<file path="config.mk">
export PLATFORM = asap7
export DESIGN_NAME = mem_stage_ctrl
export DESIGN_NICKNAME = d
export VERILOG_FILES = /design/src/rtl/mem_stage_ctrl_pkg.sv /design/src/rtl/dff.sv /design/src/rtl/mem_timeout_ctr.sv /design/src/rtl/mem_stage_ctrl.sv
export SDC_FILE = /design/constraint.sdc
export NUM_CORES = 1
export LEC_CHECK = 0
export ABC_AREA = 1
export BUFFER_PORTS_ARGS = -buffer_cell BUFx2_ASAP7_75t_R
export CORE_MARGIN = 3
export CORE_UTILIZATION = 56
export CORNER = WC
export DETAILED_ROUTE_END_ITERATION = 8
export PLACE_DENSITY = 0.89
export SYNTH_ARGS = -nofsm -noshare
export SYNTH_HDL_FRONTEND = slang
export SYNTH_SLANG_ARGS = --single-unit
</file>
<file path="constraint.sdc">
# times in ps, capacitances in fF
create_clock -name clk -period 930 [get_ports clk]
set_input_delay 139.5 -clock clk [delete_from_list [all_inputs] [get_ports clk]]
set_output_delay 139.5 -clock clk [all_outputs]
set_load 5 [all_outputs]
</file>
<file path="src/rtl/mem_stage_ctrl_pkg.sv">
// Shared types and defaults for the memory-stage controller.
package mem_stage_ctrl_pkg;

  localparam int DATA_W_DEF = 16;
  localparam int ADDR_W_DEF = 16;
  localparam int CTR_W      = 4;

  typedef enum logic [1:0] {
    ST_IDLE  = 2'b00,
    ST_ISSUE = 2'b01,
    ST_WAIT  = 2'b10,
    ST_DONE  = 2'b11
  } state_t;

endpackage

</file>
<file path="src/rtl/dff.sv">
// Generic register cell with asynchronous active-low clear to zero.
module dff #(
  parameter int W = 1
) (
  input  logic         clk,
  input  logic         rst_n,
  input  logic [W-1:0] d_i,
  output logic [W-1:0] q_o
);

  // Plain storage: zero on reset, otherwise follow d_i every rising edge.
  always_ff @(posedge clk or negedge rst_n) begin
    if (!rst_n) q_o <= '0;
    else        q_o <= d_i;
  end

endmodule

</file>
<file path="src/rtl/mem_timeout_ctr.sv">
// Counts WAIT cycles and flags the increment that would reach TIMEOUT.
module mem_timeout_ctr
  import mem_stage_ctrl_pkg::*;
#(
  parameter int TIMEOUT = 15
) (
  input  logic clk,
  input  logic rst_n,
  input  logic clr_i,
  input  logic en_i,
  output logic expired_o
);

  logic [CTR_W-1:0] cnt_q, cnt_d;

  // Clear has priority over counting so every new wait starts from zero.
  always_comb begin
    cnt_d = cnt_q;
    if (clr_i)     cnt_d = '0;
    else if (en_i) cnt_d = cnt_q + 1'b1;
  end

  // Counter register.
  always_ff @(posedge clk or negedge rst_n) begin
    if (!rst_n) cnt_q <= '0;
    else        cnt_q <= cnt_d;
  end

  assign expired_o = en_i & ~clr_i & (cnt_q == CTR_W'(TIMEOUT - 1));

endmodule

</file>
<file path="src/rtl/mem_stage_ctrl.sv">
// Memory-stage controller: turns an EX_MEM load/store into a single-strobe
// handshake with a multi-cycle data memory and stalls the pipeline meanwhile.
module mem_stage_ctrl
  import mem_stage_ctrl_pkg::*;
#(
  parameter int DATA_W  = DATA_W_DEF,
  parameter int ADDR_W  = ADDR_W_DEF,
  parameter int TIMEOUT = 15
) (
  input  logic              clk,
  input  logic              rst,
  input  logic              mem_read_en,
  input  logic              mem_write_en,
  input  logic [ADDR_W-1:0] addr_in,
  input  logic [DATA_W-1:0] wdata_in,
  input  logic [DATA_W-1:0] mem_rdata,
  input  logic              mem_busy,
  input  logic              mem_done,
  output logic              mem_rd,
  output logic              mem_wr,
  output logic [ADDR_W-1:0] mem_addr,
  output logic [DATA_W-1:0] mem_wdata,
  output logic [DATA_W-1:0] MemRead_out,
  output logic              stall_out,
  output logic              err_out
);

  state_t            state_q, state_d;
  logic [1:0]        stateRaw_q;
  logic [ADDR_W-1:0] addr_q, addr_d;
  logic [DATA_W-1:0] wdata_q, wdata_d;
  logic [DATA_W-1:0] rdata_q, rdata_d;
  logic              isRead_q, isRead_d;
  logic              err_q, err_d;

  logic req, bad, accept;
  logic ctrClr, ctrEn, expired;
  logic stallC;

  assign req    = mem_read_en | mem_write_en;
  assign bad    = req & (addr_in[0] | (mem_read_en & mem_write_en));
  assign accept = req & ~bad & ~err_q;

  dff #(.W(2))      uState  (.clk(clk), .rst_n(rst), .d_i(state_d),  .q_o(stateRaw_q));
  dff #(.W(ADDR_W)) uAddr   (.clk(clk), .rst_n(rst), .d_i(addr_d),   .q_o(addr_q));
  dff #(.W(DATA_W)) uWdata  (.clk(clk), .rst_n(rst), .d_i(wdata_d),  .q_o(wdata_q));
  dff #(.W(DATA_W)) uRdata  (.clk(clk), .rst_n(rst), .d_i(rdata_d),  .q_o(rdata_q));
  dff #(.W(1))      uIsRead (.clk(clk), .rst_n(rst), .d_i(isRead_d), .q_o(isRead_q));
  dff #(.W(1))      uErr    (.clk(clk), .rst_n(rst), .d_i(err_d),    .q_o(err_q));

  assign state_q = state_t'(stateRaw_q);

  // The counter only runs while waiting; any other state resets it.
  assign ctrClr = (state_q != ST_WAIT);

  mem_timeout_ctr #(.TIMEOUT(TIMEOUT)) uTimeout (
    .clk       (clk),
    .rst_n     (rst),
    .clr_i     (ctrClr),
    .en_i      (ctrEn),
    .expired_o (expired)
  );

  // Next-state, strobe and stall decode for the access handshake.
  always_comb begin
    state_d  = state_q;
    addr_d   = addr_q;
    wdata_d  = wdata_q;
    rdata_d  = rdata_q;
    isRead_d = isRead_q;
    err_d    = err_q;
    mem_rd   = 1'b0;
    mem_wr   = 1'b0;
    stallC   = 1'b0;
    ctrEn    = 1'b0;
    case (state_q)
      ST_IDLE: begin
        if (bad) begin
          err_d = 1'b1;
        end else if (accept) begin
          addr_d   = addr_in;
          wdata_d  = wdata_in;
          isRead_d = mem_read_en;
          stallC   = 1'b1;
          state_d  = ST_ISSUE;
        end
      end
      ST_ISSUE: begin
        stallC = 1'b1;
        if (!mem_busy) begin
          mem_rd  = isRead_q;
          mem_wr  = ~isRead_q;
          state_d = ST_WAIT;
        end
      end
      ST_WAIT: begin
        stallC = 1'b1;
        if (mem_done) begin
          if (isRead_q) rdata_d = mem_rdata;
          state_d = ST_DONE;
        end else begin
          ctrEn = 1'b1;
          if (expired) begin
            err_d   = 1'b1;
            state_d = ST_IDLE;
          end
        end
      end
      ST_DONE: begin
        state_d = ST_IDLE;
      end
      default: begin
        state_d = ST_IDLE;
      end
    endcase
  end

  // Stall follows the request combinationally but is forced low while in reset.
  assign stall_out   = rst & stallC;
  assign mem_addr    = addr_q;
  assign mem_wdata   = wdata_q;
  assign MemRead_out = rdata_q;
  assign err_out     = err_q;

endmodule

</file>
<file path="asap7_excerpts/config.mk">
# Some lines of asap7/config.mk
# The design's config.mk overrides what is set with ?=.
export DONT_USE_CELLS          = *x1p*_ASAP7* *xp*_ASAP7*
export DONT_USE_CELLS          += SDF* ICG*
export PLACE_DENSITY ?= 0.60
export MIN_ROUTING_LAYER       ?= M2
export MIN_CLK_ROUTING_LAYER   ?= M4
export MAX_ROUTING_LAYER       ?= M7
</file>
<file path="asap7_excerpts/tech.lef">
# Some lines of asap7/lef/asap7_tech_1x_201209.lef
LAYER M1
  TYPE ROUTING ;
  DIRECTION VERTICAL ;
  PITCH 0.036 ;
  WIDTH 0.018 ;
END M1
LAYER M2
  TYPE ROUTING ;
  DIRECTION HORIZONTAL ;
  WIDTH 0.018 ;
  PITCH 0.045 0.036 ;
END M2
LAYER M3
  TYPE ROUTING ;
  DIRECTION VERTICAL ;
  PITCH 0.036 ;
  WIDTH 0.018 ;
END M3
LAYER M4
  TYPE ROUTING ;
  DIRECTION HORIZONTAL ;
  PITCH 0.048 ;
  WIDTH 0.024 ;
END M4
LAYER M5
  TYPE ROUTING ;
  DIRECTION VERTICAL ;
  PITCH 0.048 ;
  WIDTH 0.024 ;
END M5
LAYER M6
  TYPE ROUTING ;
  DIRECTION HORIZONTAL ;
  PITCH 0.064 ;
  WIDTH 0.032 ;
END M6
LAYER M7
  TYPE ROUTING ;
  DIRECTION VERTICAL ;
  PITCH 0.064 ;
  WIDTH 0.032 ;
  TYPE ROUTING ;
  DIRECTION VERTICAL ;
END M7
# Some lines of asap7/lef/asap7sc7p5t_28_R_1x_220121a.lef
SITE asap7sc7p5t
  CLASS CORE ;
  SIZE 0.054 BY 0.270 ;
END asap7sc7p5t
</file>
<file path="asap7_excerpts/setRC.tcl">
# Some lines of asap7/setRC.tcl
# Resistance in kohm and capacitance in fF, per um of wire. Final timing uses extracted values instead.
set_layer_rc -layer M2 -resistance 4.62311E-02 -capacitance 1.84542E-01
set_layer_rc -layer M3 -resistance 3.63251E-02 -capacitance 1.53955E-01
set_layer_rc -layer M4 -resistance 2.03083E-02 -capacitance 1.89434E-01
set_layer_rc -layer M5 -resistance 1.93005E-02 -capacitance 1.71593E-01
set_layer_rc -layer M6 -resistance 1.18619E-02 -capacitance 1.76146E-01
set_layer_rc -layer M7 -resistance 1.25311E-02 -capacitance 1.47030E-01
set_wire_rc -signal -resistance 3.23151E-02 -capacitance 1.73323E-01
set_wire_rc -clock -resistance 5.13971E-02 -capacitance 1.44549E-01
</file>
<file path="asap7_excerpts/cells.lib">
/* An excerpt, not the whole library; the values are those that the flow read. Cells: for some kinds
   of gate, the type with the most total area after synthesis of run 1. Some cells of the worst
   setup path after synthesis of run 1 are included. Delay tables are given for some arcs of that
   path, cut to the rows and columns near its slews and loads. Where several tables fit an arc's
   edges, the slowest sets its delay; tables that set no delay on this path are left out. All files
   have the units and conditions of the first. Other cells, attributes and tables are omitted. */
/* asap7/lib/NLDM/asap7sc7p5t_INVBUF_RVT_SS_nldm_220122.lib.gz */
library (asap7sc7p5t_INVBUF_RVT_SS_nldm_211120) {
  delay_model : table_lookup;
  capacitive_load_unit (1,ff);
  leakage_power_unit : "1pW";
  time_unit : "1ps";
  voltage_unit : "1V";
  input_threshold_pct_fall : 50;
  input_threshold_pct_rise : 50;
  nom_temperature : 100;
  nom_voltage : 0.63;
  output_threshold_pct_fall : 50;
  output_threshold_pct_rise : 50;
  slew_lower_threshold_pct_fall : 10;
  slew_lower_threshold_pct_rise : 10;
  slew_upper_threshold_pct_fall : 90;
  slew_upper_threshold_pct_rise : 90;
  operating_conditions (PVT_0P63V_100C) {
    process : 1;
    temperature : 100;
    voltage : 0.63;
  }
  lu_table_template (delay_template_7x7_x1) {
    variable_1 : input_net_transition;
    variable_2 : total_output_net_capacitance;
  }
  cell (BUFx3_ASAP7_75t_R) {
    area : 0.08748;
    pin (Y) {
      direction : output;
      function : "A";
      timing () {
        related_pin : "A";
        timing_sense : positive_unate;
        timing_type : combinational;
        cell_fall (delay_template_7x7_x1) {
          index_1 ("10, 20, 40");
          index_2 ("5.76, 11.52");
          values ( \
            "35.4588, 45.4512", \
            "39.1304, 49.1311", \
            "46.0787, 56.0753" \
          );
        }
      }
    }
    pin (A) {
      direction : input;
      capacitance : 0.587707;
    }
  }
}
/* asap7/lib/NLDM/asap7sc7p5t_OA_RVT_SS_nldm_211120.lib.gz */
library (asap7sc7p5t_OA_RVT_SS_nldm_211120) {
  lu_table_template (delay_template_7x7_x1) {
    variable_1 : input_net_transition;
    variable_2 : total_output_net_capacitance;
  }
  cell (OAI21x1_ASAP7_75t_R) {
    area : 0.11664;
    leakage_power () {
      value : 1909.21;
    }
    pin (Y) {
      direction : output;
      function : "(!A1 * !A2) + (!B)";
      timing () {
        related_pin : "B";
        timing_sense : negative_unate;
        timing_type : combinational;
        when : "(!A1 * A2)";
        cell_rise (delay_template_7x7_x1) {
          index_1 ("20, 40");
          index_2 ("1.44, 2.88");
          values ( \
            "16.0985, 20.9088", \
            "21.4782, 27.9025" \
          );
        }
      }
    }
    pin (A1) {
      direction : input;
      capacitance : 1.02824;
    }
    pin (A2) {
      direction : input;
      capacitance : 0.874367;
    }
    pin (B) {
      direction : input;
      capacitance : 1.16756;
    }
  }
}
/* asap7/lib/NLDM/asap7sc7p5t_SEQ_RVT_SS_nldm_220123.lib */
library (asap7sc7p5t_SEQ_RVT_SS_nldm_220123) {
  lu_table_template (delay_template_7x7) {
    variable_1 : input_net_transition;
    variable_2 : total_output_net_capacitance;
  }
  cell (DFFASRHQNx1_ASAP7_75t_R) {
    area : 0.37908;
    leakage_power () {
      value : 4004.39;
    }
    pin (QN) {
      direction : output;
      function : "IQN";
      timing () {
        related_pin : "CLK";
        timing_sense : non_unate;
        timing_type : rising_edge;
        cell_fall (delay_template_7x7) {
          index_1 ("5, 10");
          index_2 ("2.88, 5.76");
          values ( \
            "103.894, 124.444", \
            "105.75, 126.286" \
          );
        }
      }
    }
    pin (CLK) {
      direction : input;
      capacitance : 0.433982;
    }
    pin (D) {
      direction : input;
      capacitance : 0.527811;
    }
    pin (RESETN) {
      direction : input;
      capacitance : 0.704025;
    }
    pin (SETN) {
      direction : input;
      capacitance : 1.02641;
    }
    ff (IQN,IQNN) {
      clear : "!SETN";
      clocked_on : "CLK";
      next_state : "!D";
      preset : "!RESETN";
    }
  }
}
/* asap7/lib/NLDM/asap7sc7p5t_SIMPLE_RVT_SS_nldm_211120.lib.gz */
library (asap7sc7p5t_SIMPLE_RVT_SS_nldm_211120) {
  lu_table_template (delay_template_7x7_x1) {
    variable_1 : input_net_transition;
    variable_2 : total_output_net_capacitance;
  }
  cell (AND2x2_ASAP7_75t_R) {
    area : 0.08748;
    pin (Y) {
      direction : output;
      function : "(A * B)";
      timing () {
        related_pin : "A";
        timing_sense : positive_unate;
        timing_type : combinational;
        cell_fall (delay_template_7x7_x1) {
          index_1 ("20, 40, 80, 160");
          index_2 ("1.44, 2.88");
          values ( \
            "34.9035, 39.6551", \
            "42.3114, 47.0452", \
            "54.4402, 59.4088", \
            "70.7507, 76.2048" \
          );
        }
      }
    }
    pin (A) {
      direction : input;
      capacitance : 0.447496;
    }
    pin (B) {
      direction : input;
      capacitance : 0.490388;
    }
  }
  cell (AND3x1_ASAP7_75t_R) {
    area : 0.08748;
    pin (Y) {
      direction : output;
      function : "(A * B * C)";
      timing () {
        related_pin : "A";
        timing_sense : positive_unate;
        timing_type : combinational;
        cell_rise (delay_template_7x7_x1) {
          index_1 ("20, 40, 80, 160");
          index_2 ("2.88, 5.76");
          values ( \
            "52.4902, 71.4648", \
            "58.3239, 77.2968", \
            "67.7861, 86.8712", \
            "81.1003, 100.238" \
          );
        }
      }
    }
    pin (A) {
      direction : input;
      capacitance : 0.548668;
    }
    pin (B) {
      direction : input;
      capacitance : 0.511133;
    }
    pin (C) {
      direction : input;
      capacitance : 0.510343;
    }
  }
  cell (NAND3x1_ASAP7_75t_R) {
    area : 0.16038;
    leakage_power () {
      value : 1108.92;
    }
    pin (Y) {
      direction : output;
      function : "(!A) + (!B) + (!C)";
    }
    pin (A) {
      direction : input;
      capacitance : 1.2053;
    }
    pin (B) {
      direction : input;
      capacitance : 1.17111;
    }
    pin (C) {
      direction : input;
      capacitance : 1.11928;
    }
  }
}
</file>
# Yosys cells after proc, flatten, opt, wreduce, memory -nomap -nowiden
# Index checks and enable logic that the tools add are counted.
totals:
  register_bits: 56
  latchBits: 0
  ram_bits: 0
  romBits: 0
  in_bits: 54
  output_inout_bits: 52
  word_cells: 62
  memories: 0
classes:
  addsub: 1
  mul: 0
  div: 0
  order_cmp: 0
  eq_ne: 12
  shift: 0
  mux: 21
  bitwise: 13
  n_reduce_logical: 8
op_table:
  columns: ["operator", "n"]
  rows:
  - ["$ne 2x2->1 const B", 7]
  - ["$mux 1", 11]
  - ["$mux 2", 5]
  - ["$mux 4", 2]
  - ["$pmux 2 s4", 1]
  - ["$reduce_and 4->1", 2]
  - ["$and 1x1->1", 7]
  - ["$reduce_and 3->1", 2]
  - ["$add 4x1->4 const B", 1]
  - ["$eq 2x2->1 const B", 2]
  - ["$eq 4x4->1 const B", 1]
  - ["$not 1->1", 4]
  - ["$pmux 1 s2", 2]
  - ["$reduce_bool 2->1", 2]
  - ["$ne 3x3->1 const B", 1]
  - ["$eq 2x1->1 const B", 1]
  - ["$logic_not 2->1", 1]
  - ["$or 1x1->1", 2]
  - ["$reduce_or 2->1", 1]

# Longest topological paths before layout
# Gate-level depths: netlist of run 1.
logic_depth:
  word_depth: 10
  mapped_depth: 6
  depth_no_buf: 5

# Cells and area by module
# Synthesis of run 1 repeated with hierarchy kept, for this count alone.
unflattened:
  hier_cells: 328
  area_unflattened_um2: 45.985
modules_own_cells:
  columns: ["module", "instances", "cells_each", "area_per_inst_um2", "seq_area_each_um2"]
  rows:
  - ["dff (uAddr ...)", 3, 33, 7.275, 6.065]
  - ["mem_stage_ctrl", 1, 192, 18.560, 0.000]
  - ["mem_timeout_ctr", 1, 26, 3.660, 1.516]
  - ["dff (uErr ...)", 2, 3, 0.496, 0.379]
  - ["dff (uState)", 1, 5, 0.948, 0.758]

# Least setup slack after synthesis of run 1
# Ideal clock, no wire load.
synth_path:
  path_type: "reg2out"
  start: "register uState.q_o[0]"
  end: "output stall_out"
  arrival_time_ps: 285.5
  required_time_ps: 790.5
  setup_slack_ps: 505.0
  path_stages_with_launch: 5
  path_buffers: 1
  path_cell_list: "DFFASRHQNx1 -> AND2x2 -> BUFx3 -> OAI21x1 -> AND3x1"
synth_via:
  elab_chain_len: 4
  elab_cells_between_ends: 6
  classes_between: "eq/ne (2); mux (1); bitwise (1); reduce/logical (2)"
synth_rtl:
  columns: ["item", "line", "source"]
  rows:
  - ["start: declaration", "dff.sv:8", "output logic [W-1:0] q_o"]
  - ["start signal: assignment", "dff.sv:14", "else q_o <= d_i;"]
  - ["$eq 2x2->1 or $eq 2x1->1 (tied branches)", "mem_stage_ctrl.sv:76", "case (state_q)"]
  - ["$reduce_or 2->1 (no line)", null, null]
  - ["$pmux 1 s2 (*)", "mem_stage_ctrl.sv:76", null]
  - ["$and 1x1->1 (*)", "mem_stage_ctrl.sv:119", "assign stall_out = rst & stallC;"]
  - ["end: declaration", "mem_stage_ctrl.sv:24", "output logic stall_out,"]
# Every way passes the cells marked *; elsewhere a longest branch is shown, timed or not.

# Worst setup path after layout of run 1
layout_path:
  start: "register uState.q_o[1]"
  end: "output stall_out"
# Same word-level chain as after synthesis.

# Cells and area after synthesis of run 1, for the excerpt's cell types
synth_cell_usage:
  columns: ["lib_cell", "n", "area_um2"]
  rows:
  - ["DFFASRHQNx1", 56, 21.228]
  - ["NAND3x1", 32, 5.132]
  - ["OAI21x1", 35, 4.082]
  - ["AND3x1", 9, 0.787]
  - ["BUFx3", 5, 0.437]
  - ["AND2x2", 1, 0.087]
  - ["other types (16)", 133, 10.760]
  - ["total", 271, 42.515]

# Slew, load and delay along the worst setup path after synthesis of run 1
# Ideal clock, no wire load.
synth_launch:
  path_type: "reg2out"
  launch_clk_at_ps: 0.0
synth_path_arcs:
  columns: ["lib_cell", "pins", "edges", "in_slew_ps", "load_cap_fF", "cell_delay_ps"]
  rows:
  - ["DFFASRHQNx1", "CLK -> QN", "rise -> fall", 0.0, 2.96, 102.6]
  - ["AND2x2", "A -> Y", "fall -> fall", 60.8, 0.59, 45.8]
  - ["BUFx3", "A -> Y", "fall -> fall", 13.0, 7.05, 38.8]
  - ["OAI21x1", "B -> Y", "fall -> rise", 30.5, 2.52, 23.2]
  - ["AND3x1", "A -> Y", "rise -> rise", 52.0, 5.00, 75.1]
synth_capture:
  arrival_time_ps: 285.5
  required_time_ps: 790.5
  setup_slack_ps: 505.0

==> results of run 1 <==
[power by group through the flow]
| stage | Combinational [mW] | Clock, mW | Sequential (mW) |
|---|---|---|---|
| 4_1_cts | 0.00703 | 0.0264 | 0.0458 |
| 2_1_floorplan | 0.00195 | 0 | 0.0474 |
| 5_1_grt | 0.00751 | 0.0278 | 0.0459 |
| 3_3_place_gp | 0.00694 | 0 | 0.0474 |
| 6_report | 0.00708 | 0.0258 | 0.0458 |
| 3_5_place_dp | 0.00702 | 0 | 0.0474 |
[layout by cell type (no fill, tap or decap), drive strengths merged]
master	instances
OAI21	35
AO21	4
AND2	2
DFFASRHQN	56
AOI21	18
NOR2	25
INV	62
OA21	2
AND3	9
BUF	114
NAND2	12
NAND3	32
TIEHI	56
AO31	2
[stage by stage]
step / hold WS [ps] / setup slack [ps]
after global placement: 82.0 / 412
after detailed placement: 82.4 / 401
after floorplan: 79.4 / 505
after global routing: 53.8 / 309
final: 57.0 / 335
after CTS: 59.6 / 330
[flip-flops by register name, summed over array words and instances, names as in the netlist]
register	count
uRdata.q_o	16
uTimeout.cnt_q	4
uAddr.q_o	16
uIsRead.q_o	1
uState.q_o	2
uErr.q_o	1
uWdata.q_o	16
[synthesized netlist by cell type (2+ instances only)]
master       number
NOR2x1           24
AO21x1            4
INVx1            58
OAI21x1          35
BUFx3             5
BUFx6f            2
NAND3x1          32
OA21x2            2
DFFASRHQNx1      56
AOI21x1          18
NAND2x1          11
BUFx5             3
AO31x2            2
AND3x1            9
BUFx12f           3
[routing by layer]
metal,routed length (µm),global-route usage,vias to the layer above
M1,-,-,1100
M2,270,0.0974,1516
M3,462,0.102,197
M4,131,0.0297,87
M5,149,0.0455,0
M6,0,0,0
M7,0,0,-
[cells by family after synthesis]
kind of cell | synth area share
flops | 0.499
other cells | 0.00103
compound gates | 0.169
simple gates | 0.224
buf+inv | 0.107
[cell type report]
type	instances	area [µm²]
Sequential cell	56	21.2
Tie cell	56	2.45
Clock inverter	2	0.175
Clock buffer	6	0.539
Tap cell	62	1.81
Inverter	60	2.67
Fill cell	395	18.9
Multi-Input combinational cell	141	16.7
Timing Repair Buffer	108	7.89
[worst max-delay path by stage]
stage                     slack, ps                        to  cells after the start                      start
after detailed placement        401  uAddr.q_o[9]$_DFFE_PN0P_                      7                mem_read_en
final                           335                 stall_out                      4  uState.q_o[1]$_DFFE_PN0P_
after global routing            309                 stall_out                      4  uState.q_o[1]$_DFFE_PN0P_
after global placement          412  uAddr.q_o[9]$_DFFE_PN0P_                      7                mem_read_en
after floorplan                 505                 stall_out                      4  uState.q_o[0]$_DFFE_PN0P_
after CTS                       330                 stall_out                      4  uState.q_o[1]$_DFFE_PN0P_
==> run summary, run 1 <==
Status = complete, no violations
Critical path, cell by cell = AND2x2 -> OAI21x1 -> AND3x1 -> BUFx2
Crit path kind = flop to output port
Maximum root-to-sink buffer count = 2
Die X = 14.7 µm
Synth Instances = 271
Diode count = 0
Drc violations = 0
Final Cell Area = 53.5 µm²
Cell Area, Synth = 42.5 µm²
Post-CTS Hold Buffers = 0
Slowest CP cell = DFFASRHQNx1
Rel. slew slack = 0.118
Period utilization = 0.640
Combinational share of power = 0.090
Placed cell area = 52.8 µm²
Top FF cell, synth = DFFASRHQNx1
Initial Util = 0.588
Max Clock Freq = 1680 MHz
Overall routing resource usage = 0.0553
Clock network fraction of design power = 0.328
Actual slew at the worst max-slew pin = 282 ps
Hold Path Class = input port to asynchronous set/reset pin
Max Cap Viol = 0
Setup Skew = 10.7 ps
PortBufs = 105
Synth top area cells = DFFASRHQNx1 50%, NAND3x1 12%, OAI21x1 9.6%
Sequential fraction of the synthesis area = 0.499
Final slew viol count = 0
IO Pins = 106
RSZ-0062 raised after global routing = false
Reg2Reg Depth = 4
Initial DRC Count = 40
Total Power = 0.0787 mW
FF-to-FF setup slack = 397 ps
Root Buffer = BUFx2
Peak supply drop = 0.522 mV
Share of the synthesized area in the top cell type = 0.499
Power Dens Cells = 1470 nW/µm²
Remaining global-route overflow = 0
Die H = 14.7 µm
Mean post-synth cell area = 0.157 µm²
CTS tree = done
Synth Warn # = 1
Fin util = 0.739
Clock sink count = 56
Clk Latency, worst-skew pair = 89 ps
Pre-antenna DRT Iters = 4
Global-route wire length before repair = 1490 µm
Crit path max fanout = 14
Die area = 216 µm²
Reported leakage power = 541 nW
Internal power = 0.0564 mW
Delay-heaviest family, CP = simple AND/OR/NAND/NOR gates
CP Launch Type = flop
Post-DP HPWL = 853 µm
Switching share of total power = 0.277
TritonCTS buffer count = 5
Core Region = 72.3 µm²
Placed cell count = 483
Drt wl/cell = 2.06 µm
P&R area growth vs syn = 25.8%
Routed via count = 2900
Row count = 31
Final count of negative-setup-slack endpoints = 0
Largest net degree at the start of global routing = 38
Post-Layout Cell Count = 491
Distinct cell type count of the synthesized netlist = 22
Post-CTS Resized = 0
TNS Setup = 0 ps
# Post-CTS Setup Buffers = 0
R2r endpoint = uAddr.q_o[0]$_DFFE_PN0P_
Placer congestion estimate = 0.537
Number of global-route vias before repair = 2746
Post-synth ARST share = 1.00
Routed Wire Length = 1010 µm
DR vias/cell = 5.91
Final #Nets = 482
Psw = 0.0218 mW
Sequential Power Share = 0.582
Bufs and invs on worst path = 1
Clk pin slew, worst setup/hold paths = 81 ps
Cell accounting for the most synthesized area = DFFASRHQNx1
Worst setup EP type = output port
R2r startpoint = uState.q_o[1]$_DFFE_PN0P_
Share of cells above drive strength 1 = 0.294
Post-route ant nets = 0
Worst EP required = 791 ps
CP Data Arrival Time = 456 ps
Worst path max stage delay = 127 ps
Final number of hold-violating endpoints = 0
Yosys reg bits = 56
Final min period = 595 ps
CTS H-tree depth = 2
Power figures use the tool's default switching activity.
==> run 2, diff against run 1 <==
--- a/config.mk
+++ b/config.mk
@@ -8,10 +8,10 @@
 export ABC_AREA = 1
 export BUFFER_PORTS_ARGS = -buffer_cell BUFx2_ASAP7_75t_R
 export CORE_MARGIN = 3
-export CORE_UTILIZATION = 56
+export CORE_UTILIZATION = 52
 export CORNER = WC
 export DETAILED_ROUTE_END_ITERATION = 8
-export PLACE_DENSITY = 0.89
+export PLACE_DENSITY = 0.83
 export SYNTH_ARGS = -nofsm -noshare
 export SYNTH_HDL_FRONTEND = slang
 export SYNTH_SLANG_ARGS = --single-unit
==> constraint.sdc (replaced) <==
# times in ps, capacitances in fF
create_clock -name clk -period 602 [get_ports clk]
set_input_delay 90.3 -clock clk [delete_from_list [all_inputs] [get_ports clk]]
set_output_delay 90.3 -clock clk [all_outputs]
set_load 5 [all_outputs]
==> run summary, run 2 (same netlist as run 1, synthesis figures left out) <==
Status = complete, no violations
Top Registers = uAddr.q_o x16, uRdata.q_o x16, uWdata.q_o x16
Number of global-route vias before repair = 2809
Filler Cell Count = 442
PortBufs = 105
Final slew viol count = 0
Root Buffer = BUFx2
Final min period = 528 ps
Core Region = 77.9 µm²
Psw = 0.0335 mW
Crit path kind = flop to output port
FF-to-FF setup slack = 149 ps
CP Data Arrival Time = 438 ps
Sequential Power Share = 0.579
Actual slew at the worst max-slew pin = 257 ps
Peak supply drop = 0.890 mV
Reported leakage power = 544 nW
Clk pin slew, worst setup/hold paths = 78 ps
Final number of hold-violating endpoints = 0
Drt wl/cell = 2.02 µm
Drc violations = 0
Pre-antenna DRT Iters = 4
Post-route ant nets = 0
Setup Skew = 10.2 ps
Most common cell after layout, fill and taps aside = BUFx2
CP Launch Type = flop
Final count of negative-setup-slack endpoints = 0
Largest net degree at the start of global routing = 36
Reg2Reg Depth = 4
Switching share of total power = 0.274
Die X = 15.0 µm
Period utilization = 0.877
Most frequent cells in the layout = 112 x BUFx2, 58 x INVx1, 56 x DFFASRHQNx1, 56 x TIEHIx1, 35 x OAI21x1
Die H = 15.0 µm
Rel. slew slack = 0.196
Die area = 226 µm²
Overall routing resource usage = 0.0534
Max Clock Freq = 1890 MHz
Global-route wire length before repair = 1530 µm
Worst setup EP type = output port
P&R area growth vs syn = 26.1%
Max Cap Viol = 0
DR vias/cell = 5.82
Diode count = 0
Final #Nets = 483
DR WL M3 = 438 µm
Share of cells above drive strength 1 = 0.295
Routed Wire Length = 998 µm
Power Dens Cells = 2280 nW/µm²
Initial DRC Count = 68
Routed via count = 2876
Post-DP HPWL = 844 µm
Internal power = 0.0882 mW
Crit path max fanout = 13
Combinational share of power = 0.088
Row count = 32
CTS tree = done
Multi-input logic area = 16.7 µm²
Hold path cells = 3
R2r endpoint = uWdata.q_o[11]$_DFFE_PN0P_
Worst EP required = 512 ps
M4 WL = 99 µm
Placer congestion estimate = 0.541
Clock sink count = 56
Remaining global-route overflow = 0
Clk Latency, worst-skew pair = 88 ps
Min-Delay Endpoint = uRdata.q_o[11]$_DFFE_PN0P_
TNS Setup = 0 ps
R2r startpoint = uState.q_o[1]$_DFFE_PN0P_
FF+latch area = 21.2 µm²
Hold Path Class = input port to flop
CTS H-tree depth = 2
IO Pins = 106
Maximum root-to-sink buffer count = 2
RSZ-0062 raised after global routing = false
Hold_sp = mem_rdata[11]
Routed M2 length = 298 µm
Fin util = 0.688
Post-CTS Resized = 0
Initial Util = 0.546
TritonCTS buffer count = 5
Clock network fraction of design power = 0.334
-- run 2: what timing repair did --
action,in CTS,in global routing
hold buffers,1,0
setup endpoints to repair,0,0
setup buffers,0,0
hold endpoints to repair,21,0
-- run 2: critical path, stage by stage, from the launching register on --
cell,delay (ps)
DFFASRHQNx1,125
AND2x2,89
OAI21x1,54
AND3x1,35
BUFx2,42
-- run 2: area by class of cell --
class | count | area share
clock inverters | 2 | 0.00299
multi-input cells | 141 | 0.312
flip-flops and latches | 56 | 0.396
repair buffers | 109 | 0.149
tie cells | 56 | 0.0457
well taps | 64 | 0.0348
clock buffers | 6 | 0.0106
inverters | 60 | 0.0498
-- run 2: worst max-delay path by stage --
stage	end	slack (ps)	depth (start not counted)	startpoint
3_5_place_dp	uAddr.q_o[14]$_DFFE_PN0P_	158	7	mem_read_en
6_report	stall_out	74	4	uState.q_o[1]$_DFFE_PN0P_
3_3_place_gp	uWdata.q_o[10]$_DFFE_PN0P_	164	7	mem_read_en
4_1_cts	stall_out	71	4	uState.q_o[0]$_DFFE_PN0P_
2_1_floorplan	stall_out	226	4	uState.q_o[0]$_DFFE_PN0P_
5_1_grt	stall_out	54	4	uState.q_o[1]$_DFFE_PN0P_
-- run 2: routing by layer --
metal  vias to the layer above  track usage  part of all wire
M7                           -            0                 0
M6                           0            0                 0
M5                           2       0.0501              0.16
M4                          91       0.0271             0.099
M3                         165       0.0984              0.44
M2                        1516       0.0903              0.30
M1                        1102            -                 -
-- run 2: per-stage QoR --
stage	worst slack (ps)	power, mW	hold WS, ps	cells	area, µm²
after floorplan	226	0.0760	62.1	326	44.9
after global placement	164	0.0836	82.3	485	52.8
after detailed placement	158	0.0837	82.8	485	52.8
after CTS	71.2	0.123	11.1	494	53.6
after global routing	54.2	0.126	6.78	494	53.6
final	74.0	0.122	14.0	494	53.6
-- run 2: power groups by stage --
stage                     Sequential (mW)  Clock, mW  Combinational (mW)
after detailed placement           0.0732          0              0.0105
after CTS                          0.0707     0.0415              0.0107
after global placement             0.0732          0              0.0105
final                              0.0707     0.0408              0.0107
after global routing               0.0708     0.0438              0.0114
after floorplan                    0.0731          0             0.00285
==> run 3, diff against run 2 <==
--- a/config.mk
+++ b/config.mk
@@ -5,13 +5,12 @@
 export SDC_FILE = /design/constraint.sdc
 export NUM_CORES = 1
 export LEC_CHECK = 0
-export ABC_AREA = 1
 export BUFFER_PORTS_ARGS = -buffer_cell BUFx2_ASAP7_75t_R
 export CORE_MARGIN = 3
 export CORE_UTILIZATION = 52
 export CORNER = WC
 export DETAILED_ROUTE_END_ITERATION = 8
-export PLACE_DENSITY = 0.83
+export PLACE_DENSITY = 0.84
 export SYNTH_ARGS = -nofsm -noshare
 export SYNTH_HDL_FRONTEND = slang
 export SYNTH_SLANG_ARGS = --single-unit
==> run summary, run 3 <==
Worst setup EP type = output port
Setup Skew = 10.2 ps
Clk Latency, worst-skew pair = 87 ps
Period utilization = 0.845
Maximum root-to-sink buffer count = 2
Placer congestion estimate = 0.535
CTS H-tree depth = 2
M4 WL = 166 µm
Post-CTS Resized = 0
DR vias/cell = 6.71
Worst hold margin = 23.6 ps
Max Clock Freq = 1970 MHz
Die area = 218 µm²
Top FF cell, synth = DFFASRHQNx1
Cell accounting for the most synthesized area = DFFASRHQNx1
Share of cells above drive strength 1 = 0.390
Final Cell Area = 50.7 µm²
Final slew viol count = 0
Post-CTS Hold Buffers = 0
Reported leakage power = 441 nW
Final WS setup = 93.1 ps
Setup slack at placement = 190 ps
Synth Instances = 268
Final count of negative-setup-slack endpoints = 0
Grt peak-use layer = M2
R2r endpoint = uAddr.q_o[7]$_DFFE_PN0P_
Initial Util = 0.548
Drt wl/cell = 2.29 µm
Worst EP required = 512 ps
Switching share of total power = 0.434
Crit path max fanout = 21
TritonCTS buffer count = 5
Clock network fraction of design power = 0.115
Most common cell after layout, fill and taps aside = BUFx2
Grt M4 use = 0.0316
Status = complete, no violations
Final #Nets = 473
Clock sink count = 56
Most frequent cell after synthesis = INVx1
Routed via count = 3236
CP Data Arrival Time = 419 ps
GR Layer Usage M3 = 0.104
Row count = 31
FF-to-FF setup slack = 186 ps
Final number of hold-violating endpoints = 0
Reg2Reg Depth = 3
Rel. slew slack = 0.134
Post-route ant nets = 0
Psw = 0.145 mW
Actual slew at the worst max-slew pin = 277 ps
R2r startpoint = uState.q_o[1]$_DFFE_PN0P_
Overall routing resource usage = 0.0594
Share of the synthesized area in the top cell type = 0.533
Diode count = 0
Initial DRC Count = 85
Post-DP HPWL = 855 µm
Power Dens Cells = 6610 nW/µm²
Die H = 14.8 µm
Max Cap Viol = 0
TNS Setup = 0 ps
CTS tree = done
Root Buffer = BUFx2
Placed cell area = 50.0 µm²
Hold Path Class = input port to asynchronous set/reset pin
Top Registers = uAddr.q_o x16, uRdata.q_o x16, uWdata.q_o x16
Peak supply drop = 1.67 mV
Distinct cell type count of the synthesized netlist = 25
Remaining global-route overflow = 0
Sequential fraction of the synthesis area = 0.533
GRT M2 Usage = 0.113
Routed M2 length = 329 µm
# Post-CTS Setup Buffers = 0
Combinational share of power = 0.507
Clk pin slew, worst setup/hold paths = 72 ps
Synth Warn # = 1
Most frequent cells in the layout = 118 x BUFx2, 58 x INVx1, 56 x DFFASRHQNx1, 56 x TIEHIx1, 34 x OA21x2
Cell Area, Synth = 39.9 µm²
P&R area growth vs syn = 27.3%
Internal power = 0.189 mW
RSZ-0062 raised after global routing = false
Routed Wire Length = 1100 µm
Largest net degree at the start of global routing = 35
DR WL M3 = 457 µm
Sequential Power Share = 0.378
Core Region = 72.8 µm²
Crit path kind = flop to output port
Global-route wire length before repair = 1620 µm
Drc violations = 0
IO Pins = 106
Synth top area cells = DFFASRHQNx1 53%, OR5x1 9.1%, OA21x2 8.7%
Post-synth ARST share = 1.00
Die X = 14.8 µm
Commonest cells in the netlist = 58 x INVx1, 56 x DFFASRHQNx1, 34 x OA21x2, 31 x OR5x1, 17 x AO21x1
Pre-antenna DRT Iters = 4
PortBufs = 105
Yosys reg bits = 56
CP Launch Type = flop
Final min period = 509 ps
Mean post-synth cell area = 0.149 µm²
Number of global-route vias before repair = 2951
[run 3: logic make-up (layout without fill, tap and decap cells)]
| family | count (synthesis) | in the layout | synth area share |
|---|---|---|---|
| flip-flops | 56 | 56 | 0.533 |
| other | 1 | 56 | 0.00110 |
| AND/OR/NAND/NOR | 72 | 72 | 0.196 |
| AO/OA/AOI/OAI | 53 | 53 | 0.131 |
| XOR/XNOR | 4 | 4 | 0.0168 |
| buffers and inverters | 81 | 178 | 0.119 |
| adder cells (fa/ha/maj) | 1 | 1 | 0.00329 |
[run 3: how the worst max path moves through the flow]
stage                                           to  depth (start not counted)  slack, ps                      start
after floorplan                             mem_rd                          4        226  uState.q_o[1]$_DFFE_PN0P_
after detailed placement  uAddr.q_o[6]$_DFFE_PN0P_                          4        190                mem_read_en
after global placement     uIsRead.q_o$_DFFE_PN0P_                          4        196                mem_read_en
after global routing                        mem_rd                          4         71  uState.q_o[0]$_DFFE_PN0P_
final                                       mem_rd                          4         93  uState.q_o[0]$_DFFE_PN0P_
after CTS                                   mem_rd                          4         91  uState.q_o[0]$_DFFE_PN0P_
[run 3: worst max-delay path, stage by stage, from the launching register on]
cell and delay (ps):
DFFASRHQNx1 129, BUFx2 77, OR4x1 66, INVx1 15
BUFx2 42
[run 3: power groups by stage]
stage	Sequential, mW	Clock [mW]	Combinational, mW
after floorplan	0.128	0	0.126
after global placement	0.129	0	0.170
after detailed placement	0.130	0	0.171
after CTS	0.127	0.0385	0.172
after global routing	0.129	0.0411	0.179
final	0.127	0.0384	0.170
[run 3: stage by stage]
stage,power [mW],std cells,util
global placement,0.299,473,0.687
floorplan,0.254,323,-
finish,0.335,482,0.697
detailed placement,0.301,473,0.687
CTS,0.337,481,0.696
global route,0.349,482,0.697
[run 3: layout make-up]
class	count	area (µm²)
fill	425	22.0
sequential	56	21.2
multi-input combinational	130	13.9
timing repair buffer	112	8.18
inverter	58	2.54
tie	56	2.45
tap	62	1.81
clock buffer	8	0.685
[run 3: per-layer routing]
metal	vias to the layer above	share of wire
M1	1185	-
M2	1684	0.30
M3	292	0.41
M4	75	0.15
M5	0	0.14
M6	0	0
M7	-	0
